[src/rtl/multi_dataflow_cfg_package.sv]
// multi_dataflow_cfg_package: accelerator register offsets and the config-master FSM state type.
package multi_dataflow_cfg_package;
  localparam logic [31:0] OFS_TRIGGER    = 32'h00;
  localparam logic [31:0] OFS_ACQUIRE    = 32'h04;
  localparam logic [31:0] OFS_FINISHED   = 32'h08;
  localparam logic [31:0] OFS_STATUS     = 32'h0C;
  localparam logic [31:0] OFS_SOFT_CLEAR = 32'h14;
  localparam logic [31:0] OFS_JOB_REGS   = 32'h40;
  typedef enum logic [2:0] {IDLE, ACQ, ACQ_WAIT, CFG, TRIG, WAIT_EVT, DONE} state_e;
endpackage

[src/rtl/multi_dataflow_cfg_watchdog.sv]
// multi_dataflow_cfg_watchdog: counts enabled cycles and flags expiry once LIMIT is reached.
module multi_dataflow_cfg_watchdog #(
  parameter int unsigned LIMIT = 65535
) (
  input  logic clk_i,
  input  logic rst_ni,
  input  logic en_i,
  input  logic clear_i,
  output logic expired_o
);
  localparam int W = $clog2(LIMIT + 1);
  logic [W-1:0] r_cnt;
  always_ff @(posedge clk_i or negedge rst_ni)
    if (!rst_ni) r_cnt <= '0;
    else if (clear_i || !en_i) r_cnt <= '0;
    else if (!expired_o) r_cnt <= r_cnt + 1'b1;
  assign expired_o = r_cnt == W'(LIMIT);
endmodule

[src/rtl/multi_dataflow_cfg_master.sv]
// multi_dataflow_cfg_master: acquires an accelerator job slot, streams job registers, triggers and waits for the end event.
// Optional event watchdog enabled by defining MULTI_DATAFLOW_CFG_TIMEOUT_EN.
module multi_dataflow_cfg_master
  import multi_dataflow_cfg_package::*;
#(
  parameter int unsigned ID_WIDTH       = 10,
  parameter logic [31:0] BASE_ADDR      = 32'h0,
  parameter int unsigned TIMEOUT_CYCLES = 65535
) (
  input  logic                clk_i,
  input  logic                rst_ni,
  input  logic                clear_i,
  input  logic                cfg_valid_i,
  output logic                cfg_ready_o,
  input  logic [7:0]          cfg_idx_i,
  input  logic [31:0]         cfg_data_i,
  input  logic                cfg_last_i,
  output logic                periph_req_o,
  input  logic                periph_gnt_i,
  output logic [31:0]         periph_add_o,
  output logic                periph_wen_o,
  output logic [3:0]          periph_be_o,
  output logic [31:0]         periph_data_o,
  output logic [ID_WIDTH-1:0] periph_id_o,
  input  logic                periph_r_valid_i,
  input  logic [31:0]         periph_r_data_i,
  input  logic [ID_WIDTH-1:0] periph_r_id_i,
  input  logic                evt_i,
  output logic                busy_o,
  output logic                done_o,
  output logic [7:0]          job_id_o,
  output logic                error_o
);
  state_e r_state, w_next;
  logic [7:0] r_job_id;
  logic w_expired;
  logic w_unused;
`ifdef MULTI_DATAFLOW_CFG_TIMEOUT_EN
  logic r_error;
  multi_dataflow_cfg_watchdog #(.LIMIT(TIMEOUT_CYCLES)) u_watchdog (
    .clk_i    (clk_i),
    .rst_ni   (rst_ni),
    .en_i     (r_state == WAIT_EVT),
    .clear_i  (clear_i),
    .expired_o(w_expired)
  );
  always_ff @(posedge clk_i or negedge rst_ni)
    if (!rst_ni) r_error <= 1'b0;
    else if (clear_i) r_error <= 1'b0;
    else if (r_state == WAIT_EVT && w_expired && !evt_i) r_error <= 1'b1;
  assign error_o  = r_error;
  assign w_unused = ^{periph_r_data_i[30:8], periph_r_id_i};
`else
  assign w_expired = 1'b0;
  assign error_o   = 1'b0;
  assign w_unused  = ^{periph_r_data_i[30:8], periph_r_id_i, TIMEOUT_CYCLES, w_expired};
`endif
  always_ff @(posedge clk_i or negedge rst_ni)
    if (!rst_ni) r_state <= IDLE;
    else r_state <= w_next;
  always_ff @(posedge clk_i or negedge rst_ni)
    if (!rst_ni) r_job_id <= '0;
    else if (!clear_i && r_state == ACQ_WAIT && periph_r_valid_i && !periph_r_data_i[31])
      r_job_id <= periph_r_data_i[7:0];
  always_comb begin
    w_next        = r_state;
    periph_req_o  = 1'b0;
    periph_wen_o  = 1'b0;
    periph_be_o   = 4'h0;
    periph_add_o  = '0;
    periph_data_o = '0;
    case (r_state)
      IDLE: w_next = cfg_valid_i ? ACQ : IDLE;
      ACQ: begin
        periph_req_o = 1'b1;
        periph_wen_o = 1'b1;
        periph_be_o  = 4'hF;
        periph_add_o = BASE_ADDR + OFS_ACQUIRE;
        w_next       = periph_gnt_i ? ACQ_WAIT : ACQ;
      end
      ACQ_WAIT: w_next = !periph_r_valid_i ? ACQ_WAIT : periph_r_data_i[31] ? ACQ : CFG;
      CFG: begin
        periph_req_o  = cfg_valid_i;
        periph_be_o   = {4{cfg_valid_i}};
        periph_add_o  = BASE_ADDR + OFS_JOB_REGS + {22'd0, cfg_idx_i, 2'b00};
        periph_data_o = cfg_data_i;
        w_next        = (cfg_valid_i && periph_gnt_i && cfg_last_i) ? TRIG : CFG;
      end
      TRIG: begin
        periph_req_o = 1'b1;
        periph_be_o  = 4'hF;
        periph_add_o = BASE_ADDR + OFS_TRIGGER;
        w_next       = periph_gnt_i ? WAIT_EVT : TRIG;
      end
      WAIT_EVT: begin
        // Expiry issues a soft-clear write and abandons the job without done.
        periph_req_o  = !evt_i && w_expired;
        periph_be_o   = {4{periph_req_o}};
        periph_add_o  = periph_req_o ? BASE_ADDR + OFS_SOFT_CLEAR : '0;
        periph_data_o = {31'd0, periph_req_o};
        w_next        = evt_i ? DONE : (periph_req_o && periph_gnt_i) ? IDLE : WAIT_EVT;
      end
      DONE: w_next = IDLE;
      default: w_next = IDLE;
    endcase
    if (clear_i) begin
      w_next       = IDLE;
      periph_req_o = 1'b0;
    end
  end
  assign cfg_ready_o = (r_state == CFG) && periph_req_o && periph_gnt_i;
  assign periph_id_o = '0;
  assign busy_o      = r_state != IDLE;
  assign done_o      = r_state == DONE;
  assign job_id_o    = r_job_id;
endmodule

[config.mk]
export PLATFORM = ihp-sg13g2
export DESIGN_NAME = multi_dataflow_cfg_master
export DESIGN_NICKNAME = d
export VERILOG_FILES = /design/src/rtl/multi_dataflow_cfg_package.sv /design/src/rtl/multi_dataflow_cfg_watchdog.sv /design/src/rtl/multi_dataflow_cfg_master.sv
export SDC_FILE = /design/constraint.sdc
export NUM_CORES = 1
export LEC_CHECK = 0
export BUFFER_PORTS_ARGS = -buffer_cell sg13g2_buf_2
export CORE_MARGIN = 20
export CORE_UTILIZATION = 35
export DETAILED_ROUTE_END_ITERATION = 8
export PLACE_DENSITY = 0.89
export SYNTH_ARGS = -nofsm -noshare
export SYNTH_HDL_FRONTEND = slang
export SYNTH_SLANG_ARGS = --single-unit
[constraint.sdc]
create_clock -name clk_i -period 1.5 [get_ports clk_i]
set_clock_uncertainty 0.05 [all_clocks]
set_input_delay 0 -clock clk_i [delete_from_list [all_inputs] [get_ports clk_i]]
set_output_delay 0 -clock clk_i [all_outputs]
set_load 0.005 [all_outputs]
==> results by group, run 1 <==
Run status
  • Status: complete, no violations

Pwr
  • Combinational Power Share: 31.1%
  • Switch share: 23.84%
  • Pleak: 142.5 nW
  • Total power divided by cell area: 318.7 nW/µm²
  • Net Switching: 230.5 µW
  • Sequential group share of total power: 54.2%
  • Worst voltage drop across the vdd grid: 2782 µV
  • Internal power contribution: 736.1 µW
  • Share of power burned in the clock network: 14.7%

Worst setup path
  • Crit Path Category: register to output pin
  • Element type at the critical path end: output pin
  • Arrival time worst endpoint: 1.24 ns
  • Max FO, Critical Path: 8
  • CP startpoint kind: register
  • Depth of the most critical reg-to-reg path: 4
  • Worst endpoint required time: 1.45 ns

Clocking
  • Total number of clock tree sinks: 11
  • Buffer levels on the longest clock path: 2
  • Clock transition time at the flip-flop clock pins of the worst setup and hold paths: 0.05 ns
  • Number of clock buffers inserted by TritonCTS: 3
  • Later-pin clock latency in the skew report: 0.17 ns
  • CTS H-tree lvls: 1
  • Clock root cell: buf_4
  • CTS tree: built

STA
  • Tightest slew margin relative to the limit: 89.49%
  • Final number of setup-violating endpoints: 0
  • Number of max-fanout violations in the final report: 0
  • Post-Route Setup TNS: 0 ns
  • Number of slew-limit violations in the final report: 0
  • Final Worst Setup Slack: 0.2094 ns
  • Worst-Margin Slew: 0.2635 ns
  • Final Hold Vio Count: 0
  • Setup repair after global routing missed its margin: false
  • Worst hold margin: 0.01631 ns
  • Top achievable clock speed: 774.9 MHz
  • Final period util: 86.04%
  • Minimum clock period: 1.291 ns

Logic synthesis
  • Distinct cell type count of the synthesized netlist: 27
  • Cell accounting for the most synthesized area: dfrbpq_1
  • Gate Count Post-Synth: 147
  • Sequential cell area fraction in the yosys report: 28.50%
  • Fraction of post-synthesis cell area in the top cell type by area: 28.50%
  • Cells taking the most area after synthesis: dfrbpq_1 29%, and2_1 18%, buf_1 14%
  • Commonest register cell after synthesis: dfrbpq_1
  • Avg Cell Area, Syn: 12.86 µm²
  • FF+latch count, synth: 11
  • Yosys synthesis warning count: 1
  • Netlist Area Pre-Place: 1891 µm²

Place
  • Number of buffers inserted by port buffering: 114
  • Pre-CTS WS: 0.3958 ns
  • Final GP Congestion: 0.5609
  • HPWL after DPL: 6417 µm
  • Placed instance count: 260

Global route
  • Vias in the first global route: 1,133
  • Number of antenna violations at the first check in global routing: 0
  • Overall fraction of global-route tracks in use: 7.098%
  • First-pass GRT wire length: 9417 µm
  • Largest net degree at the start of global routing: 9
  • Sum of overflow across all layers after global routing: 0

Final layout
  • Final cell utilization of the core: 61.11%
  • Signed area change from the synthesized netlist to the final layout: 60.46%
  • Layout filler cell count: 287
  • Layout cell share with drive strength beyond 1: 44.89%
  • Antenna diode count: 0
  • Cell Count, Final, Fillers Out: 274
  • Final net count: 365

Routing
  • Post-DR wirelength/cell: 27.23 µm
  • Post-detailed-route via-to-cell ratio: 4.376
  • Routed length on Metal2: 4002 µm
  • Metal3 wire length: 3419 µm
  • DRC errors left: 0
  • First DRT Iteration DRCs: 71
  • Number of search-and-repair iterations in the first detailed-routing pass: 4
  • Total via count after detailed routing: 1,199
  • Metal4 Routed Length: 38 µm
  • Number of nets still failing antenna checks after routing: 0
  • Total wire length: 7460 µm

Floorplanning
  • Total Die Area: 12,880 µm²
  • Top-Level Pins: 182
  • Std-Cell Rows: 18
  • Tap cells: 0
  • Initial cell density of the core: 38.08%
  • Die W: 113.5 µm
  • Die Y: 113.5 µm
  • Core Area: 4964 µm²

Flow run
  • Max-cap violations: 0

Worst hold path
  • Worst hold path depth: 4
  • Worst hold-check path type: primary input to register
## layout make-up
type	count	area [µm²]	share of cell area (%)
clock buffer	3	43.55	1.435
clock inverter	1	5.443	0.1794
inverter	5	32.66	1.077
multi-input combinational	86	896.3	29.55
sequential	11	538.9	17.76
tie	34	246.8	8.134
timing repair buffer	134	1270	41.87
## synthesized netlist by cell type, types with 3 or more instances
master	number
nor3_1	3
buf_1	37
nor2_1	6
nand3_1	4
buf_8	5
inv_1	4
mux2_1	8
and2_1	38
dfrbpq_1	11
nand2_1	4
a21oi_1	4
o21ai_1	3
## stage by stage
stage	area, µm²	power (mW)
5_1_grt	3034	1.010
4_1_cts	3034	0.9570
2_1_floorplan	2130	0.6621
3_3_place_gp	2821	0.7903
6_report	3034	0.9668
3_5_place_dp	2821	0.8015
## metal layers
metal / part of all wire (%) / vias to the layer above / track usage, %
Metal4: 0.51 / 0 / 0
Metal5: 0 / - / 0
Metal3: 46 / 8 / 10.76
Metal1: - / 657 / -
Metal2: 54 / 534 / 18.62
## registers in the layout, indices dropped and copies added, names as in the netlist
signal,flops
job_id_o,8
r_state,3
## worst paths after layout
path / slack (ns) / start / endpoint
setup / recovery: 0.21 / r_state[2]$_DFF_PN0_ / periph_add_o[3]
hold / removal: 0.02 / periph_r_data_i[31] / r_state[1]$_DFF_PN0_
max in group asynchronous: 0.74 / rst_ni / job_id_o[1]$_DFFE_PN0P_
setup reg to reg: 0.42 / r_state[0]$_DFF_PN0_ / job_id_o[1]$_DFFE_PN0P_
min in group asynchronous: 0.36 / rst_ni / job_id_o[3]$_DFFE_PN0P_
hold reg to reg: 0.27 / job_id_o[7]$_DFFE_PN0P_ / job_id_o[7]$_DFFE_PN0P_
## critical path, stage by stage (launching register included)
cell and delay (ns):
dfrbpq_1 0.25, nand2b_2 0.18, nor2_2 0.15, buf_1 0.16
buf_1 0.14, and2_1 0.11, buf_2 0.08
## logic make-up (layout without fill, tap and decap cells)
kind of cell | after synthesis | count (layout) | share of synthesized area, %
AOI/OAI and AO/OA | 9 | 9 | 4.701
other | 1 | 34 | 0.3839
xor gates and xnor gates | 3 | 3 | 2.303
muxes | 10 | 10 | 9.789
and+or+nand+nor | 64 | 64 | 30.61
DFF | 11 | 11 | 28.50
buffers and inverters | 49 | 143 | 23.70
## placed cells by master (no fill, tap or decap), drive strengths merged, types with 6 or more instances in the layout
cell	count
buf	127
and2	38
tielo	34
dfrbpq	11
dlygate4sd3	10
mux2	10
nor2	8
inv	6
## power by group through the flow
stage | logic, mW | registers, mW | clock network (mW)
after global placement | 0.268 | 0.523 | 0
final | 0.301 | 0.524 | 0.142
after floorplan | 0.143 | 0.519 | 0
after global routing | 0.327 | 0.528 | 0.156
after detailed placement | 0.273 | 0.529 | 0
after CTS | 0.292 | 0.522 | 0.143
## timing repair
action                    in CTS  in global routing
setup buffers                  0                  0
resized for setup              0                  0
hold buffers                  10                  0
hold endpoints to repair      13                  0
(Power assumes the default switching activity.)
==> run 2, diff against run 1 <==
--- a/config.mk
+++ b/config.mk
@@ -7,9 +7,9 @@
 export LEC_CHECK = 0
 export BUFFER_PORTS_ARGS = -buffer_cell sg13g2_buf_2
 export CORE_MARGIN = 20
-export CORE_UTILIZATION = 35
+export CORE_UTILIZATION = 32
 export DETAILED_ROUTE_END_ITERATION = 8
-export PLACE_DENSITY = 0.89
+export PLACE_DENSITY = 0.82
 export SYNTH_ARGS = -nofsm -noshare
 export SYNTH_HDL_FRONTEND = slang
 export SYNTH_SLANG_ARGS = --single-unit
==> constraint.sdc (replaced) <==
create_clock -name clk_i -period 1.3 [get_ports clk_i]
set_clock_uncertainty 0.05 [all_clocks]
set_input_delay 0 -clock clk_i [delete_from_list [all_inputs] [get_ports clk_i]]
set_output_delay 0 -clock clk_i [all_outputs]
set_load 0.005 [all_outputs]
==> results by group, run 2 (synthesis results as in run 1) <==
Final layout
  • Antenna diode count: 0
  • Largest register FFs: 8
  • Signed area change from the synthesized netlist to the final layout: 59.60%
  • Most frequent standard cell in the layout excluding fill and tap cells: buf_2
  • Final net count: 363
  • Commonest non-fill, non-tap cells in the layout: 116 x buf_2, 38 x and2_1, 34 x tielo
  • Final cell utilization of the core: 55.05%
  • Layout cell share with drive strength beyond 1: 46.69%
  • Layout filler cell count: 319

Place
  • HPWL after DPL: 6064 µm
  • Final GP Congestion: 0.5991
  • Number of buffers inserted by port buffering: 114
  • Pre-CTS WS: 0.2647 ns

Clocking
  • Post-CTS Setup Bufs: 0
  • Total number of clock tree sinks: 11
  • Number of clock buffers inserted by TritonCTS: 3
  • Clock root cell: buf_4
  • Buffer levels on the longest clock path: 2
  • Later-pin clock latency in the skew report: 0.16 ns
  • CTS tree: built
  • CTS H-tree lvls: 1
  • Clock transition time at the flip-flop clock pins of the worst setup and hold paths: 0.04 ns

Floorplanning
  • Die W: 116.9 µm
  • Die Y: 116.9 µm
  • Total Die Area: 13,660 µm²
  • Tap cells: 0
  • Initial cell density of the core: 34.49%
  • Std-Cell Rows: 19
  • Top-Level Pins: 182
  • Core Area: 5481 µm²

STA
  • Worst hold margin: 0.005617 ns
  • Final Hold Vio Count: 0
  • Tightest slew margin relative to the limit: 90.33%
  • Post-Route Setup TNS: 0 ns
  • Number of slew-limit violations in the final report: 0
  • Final period util: 89.27%
  • Final number of setup-violating endpoints: 0
  • Worst-Margin Slew: 0.2425 ns
  • Setup repair after global routing missed its margin: false
  • Final Worst Setup Slack: 0.1394 ns
  • Minimum clock period: 1.161 ns
  • Number of max-fanout violations in the final report: 0
  • Top achievable clock speed: 861.6 MHz

Flow run
  • Max-cap violations: 0

Worst setup path
  • Worst-case register-to-register setup slack: 0.31 ns
  • Worst endpoint required time: 1.25 ns
  • Arrival time worst endpoint: 1.11 ns
  • Element type at the critical path end: output pin
  • R2r endpoint: job_id_o[2]$_DFFE_PN0P_
  • Depth of the most critical reg-to-reg path: 4
  • Crit Path Category: register to output pin
  • CP startpoint kind: register
  • Reg-to-reg critical path startpoint: r_state[0]$_DFF_PN0_
  • Max FO, Critical Path: 8

Routing
  • Post-detailed-route via-to-cell ratio: 4.154
  • Number of nets still failing antenna checks after routing: 0
  • Total wire length: 6660 µm
  • First DRT Iteration DRCs: 64
  • Post-DR wirelength/cell: 24.49 µm
  • Number of search-and-repair iterations in the first detailed-routing pass: 4
  • DRC errors left: 0
  • Total via count after detailed routing: 1,130

Global route
  • Largest net degree at the start of global routing: 9
  • First-pass GRT wire length: 9230 µm
  • Vias in the first global route: 1,130
  • Number of antenna violations at the first check in global routing: 0
  • Sum of overflow across all layers after global routing: 0
  • Overall fraction of global-route tracks in use: 6.220%

Pwr
  • Total power divided by cell area: 360.0 nW/µm²
  • Worst voltage drop across the vdd grid: 2843 µV
  • Pleak: 176.0 nW

Worst hold path
  • Worst hold-check path type: primary input to asynchronous set/reset pin

Run status
  • Status: complete, no violations
==> run 2: cell types whose count changed in the layout (fill, tap and decap cells not counted), sizes merged <==
| cell | previous run | this run |
|---|---|---|
| buf | 127 | 126 |
| dlygate4sd3 | 10 | 9 |
==> run 2: layout make-up <==
type                            count  area [µm²]  area share (%)
Clock buffer                        3       43.55           1.443
Clock inverter                      1       5.443          0.1804
Inverter                            5       32.66           1.082
Multi-Input combinational cell     86       896.3           29.71
Sequential cell                    11       542.5           17.98
Tie cell                           34       246.8           8.178
Timing Repair Buffer              132        1250           41.43
==> run 2: stage by stage <==
step,instance area [µm²],cells,power (mW)
final,3017,272,1.086
after global routing,3017,272,1.143
after CTS,3014,272,1.092
after detailed placement,2818,259,0.9194
after global placement,2818,259,0.9108
after floorplan,2130,180,0.7640
==> run 2: layer usage <==
layer	vias up	GRT usage, %	wire length (µm)
Metal5	-	0	0
Metal4	0	0	43
Metal3	6	9.288	2896
Metal2	470	16.52	3719
Metal1	654	-	-
==> run 2: worst max-delay path, stage by stage (launching register included) <==
cell	delay [ns]
dfrbpq_2	0.23
nand2b_2	0.15
nor2_2	0.11
buf_2	0.13
buf_1	0.14
and2_1	0.12
buf_2	0.08
==> run 2: power breakdown <==
part | switching (mW) | internal, mW | total [mW]
sequential | 0.0330 | 0.568 | 0.601
clock | 0.0693 | 0.0871 | 0.156
combinational | 0.134 | 0.194 | 0.329
==> run 2: worst max-delay path by stage <==
stage | startpoint | to | slack [ns]
after floorplan | r_state[2]$_DFF_PN0_ | r_state[2]$_DFF_PN0_ | 0.40
after global placement | r_state[0]$_DFF_PN0_ | job_id_o[6]$_DFFE_PN0P_ | 0.27
after detailed placement | r_state[2]$_DFF_PN0_ | periph_data_o[19] | 0.26
after CTS | r_state[2]$_DFF_PN0_ | periph_data_o[19] | 0.08
after global routing | r_state[2]$_DFF_PN0_ | periph_data_o[19] | 0.03
final | r_state[2]$_DFF_PN0_ | periph_data_o[19] | 0.14
==> run 2: timing repair <==
action                                  4_1_cts  5_1_grt
hold buffers                                  9        0
resized for setup                             0        2
endpoints found under the setup margin        0       15
hold endpoints to repair                     10        0
==> run 3, diff against run 2 <==
--- a/config.mk
+++ b/config.mk
@@ -9,6 +9,7 @@
 export CORE_MARGIN = 20
 export CORE_UTILIZATION = 32
 export DETAILED_ROUTE_END_ITERATION = 8
+export GPL_TIMING_DRIVEN = 0
 export PLACE_DENSITY = 0.82
 export SYNTH_ARGS = -nofsm -noshare
 export SYNTH_HDL_FRONTEND = slang
==> results by group, run 3 (synthesis results as in run 1) <==
Final layout
  • Final net count: 410
  • Layout cell share with drive strength beyond 1: 42.63%
  • Cell Count, Final, Fillers Out: 319
  • Signed area change from the synthesized netlist to the final layout: 85.32%
  • Antenna diode count: 0
  • Layout filler cell count: 310
  • Most frequent standard cell in the layout excluding fill and tap cells: buf_2
  • Commonest non-fill, non-tap cells in the layout: 114 x buf_2, 43 x buf_1, 38 x and2_1
  • Area taken by multi-input logic gates: 896.3 µm²
  • Area used by sequential logic in the layout: 540.7 µm²
  • Largest register FFs: 8

Place
  • HPWL after DPL: 6419 µm
  • Number of buffers inserted by port buffering: 114
  • Final GP Congestion: 0.5994
  • Placed instance count: 300

Floorplanning
  • Die Y: 116.9 µm
  • Top-Level Pins: 182
  • Tap cells: 0
  • Initial cell density of the core: 34.49%
  • Std-Cell Rows: 19
  • Die W: 116.9 µm
  • Core Area: 5481 µm²
  • Total Die Area: 13,660 µm²

Worst setup path
  • Delay of the slowest critical-path stage: 0.19 ns
  • Element type at the critical path end: output pin
  • Cell seen most often among critical-path stages: buf_8
  • List of cells traversed by the critical path: buf_8, buf_4, inv_4, nor2_2, buf_8, buf_8, buf_8, buf_4, and2_1, buf_2
  • CP startpoint kind: register
  • Arrival time worst endpoint: 1.16 ns
  • Crit path buffers/inverters: 8
  • Max FO, Critical Path: 8
  • Crit path max-delay family: buffers and inverters
  • Cell type of the slowest stage on the worst timing path: dfrbpq_1
  • Worst endpoint required time: 1.25 ns
  • Crit Path Category: register to output pin

Global route
  • Vias in the first global route: 1,361
  • First-pass GRT wire length: 10,430 µm
  • Largest net degree at the start of global routing: 9
  • Sum of overflow across all layers after global routing: 0
  • Number of antenna violations at the first check in global routing: 0
  • Overall fraction of global-route tracks in use: 7.058%

Clocking
  • CTS H-tree lvls: 1
  • CTS tree: built
  • Buffer levels on the longest clock path: 2
  • Clock root cell: buf_4
  • Total number of clock tree sinks: 11
  • Later-pin clock latency in the skew report: 0.17 ns
  • Clock transition time at the flip-flop clock pins of the worst setup and hold paths: 0.04 ns
  • Number of clock buffers inserted by TritonCTS: 3

Pwr
  • Worst voltage drop across the vdd grid: 5893 µV
  • Total power divided by cell area: 331.1 nW/µm²
  • Pleak: 150.0 nW
  • Overall power consumption: 1.160 mW

Routing
  • Post-DR wirelength/cell: 22.81 µm
  • Highest routed layer: Metal4
  • Total via count after detailed routing: 1,289
  • DRC errors left: 0
  • Number of nets still failing antenna checks after routing: 0
  • Post-detailed-route via-to-cell ratio: 4.041
  • Number of search-and-repair iterations in the first detailed-routing pass: 4
  • First DRT Iteration DRCs: 93
  • Routed length on Metal2: 4084 µm
  • Metal3 wire length: 3157 µm
  • Total wire length: 7277 µm
  • Metal4 Routed Length: 35 µm

STA
  • Setup repair after global routing missed its margin: false
  • Final number of setup-violating endpoints: 0
  • Final period util: 93.22%
  • Final Hold Vio Count: 0
  • Minimum clock period: 1.212 ns
  • Tightest slew margin relative to the limit: 91.18%
  • Top achievable clock speed: 825.2 MHz
  • Worst-Margin Slew: 0.2213 ns
  • Number of max-fanout violations in the final report: 0
  • Number of slew-limit violations in the final report: 0

Worst hold path
  • Worst hold-check path type: primary input to register

Flow run
  • Max-cap violations: 0

Run status
  • Status: complete, no violations
[run 3: metal layers]
metal	vias up	track usage, %
Metal4	0	0
Metal3	6	10.71
Metal1	747	-
Metal5	-	0
Metal2	536	18.52
[run 3: stage by stage]
stage                     hold slack (ns)  instance area (µm²)  utilization, %  setup slack (ns)  TNS [ns]
after floorplan                  -0.02279                 2130               -            0.4018         0
after global placement            0.09418                 3164           57.73            0.3239         0
after detailed placement          0.09269                 3208           58.52          -0.09776    -1.954
after CTS                         0.01007                 3453           62.99         0.0003341         0
after global routing              0.04813                 3504           63.92          0.002972         0
final                             0.01819                 3504           63.92           0.08818         0
[run 3: where the power goes]
group / total, mW / internal [mW] / switching, mW
Combinational: 0.402 / 0.245 / 0.157
Sequential: 0.597 / 0.567 / 0.0307
Clock: 0.161 / 0.0871 / 0.0736
[run 3: worst paths after layout]
path                                         startpoint                      end  slack (ns)  cells past startpoint
worst max-delay path               r_state[1]$_DFF_PN0_        periph_data_o[17]        0.09                     10
worst min-delay path                periph_r_data_i[31]     r_state[1]$_DFF_PN0_        0.02                      4
worst max register to register     r_state[0]$_DFF_PN0_     r_state[2]$_DFF_PN0_        0.28                      6
worst min register to register  job_id_o[1]$_DFFE_PN0P_  job_id_o[1]$_DFFE_PN0P_        0.27                      1
max in group asynchronous                        rst_ni     r_state[2]$_DFF_PN0_        0.57                      3
min in group asynchronous                        rst_ni  job_id_o[7]$_DFFE_PN0P_        0.34                      2
[run 3: worst reg2reg max path, delay by kind of cell (launching register included)]
| kind | cells | stage delay [ns] |
|---|---|---|
| AO/OA/AOI/OAI | 1 | 0.09 |
| buffers and inverters | 2 | 0.19 |
| AND/OR/NAND/NOR | 3 | 0.29 |
| flip-flops | 1 | 0.28 |
[run 3: area by class of cell]
| type | count | area share [%] |
|---|---|---|
| repair buffers | 135 | 37.75 |
| multi-input cells | 86 | 25.58 |
| flip-flops and latches | 11 | 15.43 |
| plain buffers | 44 | 11.86 |
| tie cells | 34 | 7.043 |
| clock buffers | 3 | 1.243 |
| inverters | 5 | 0.9322 |
| clock inverters | 1 | 0.1554 |
[run 3: what timing repair did]
| action | in CTS | in global routing |
|---|---|---|
| endpoints found under the hold margin | 13 | 0 |
| gates resized for setup | 8 | 4 |
| pin swaps | 0 | 2 |
| hold buffers | 10 | 0 |
| setup buffers | 1 | 4 |
| endpoints found under the setup margin | 34 | 25 |
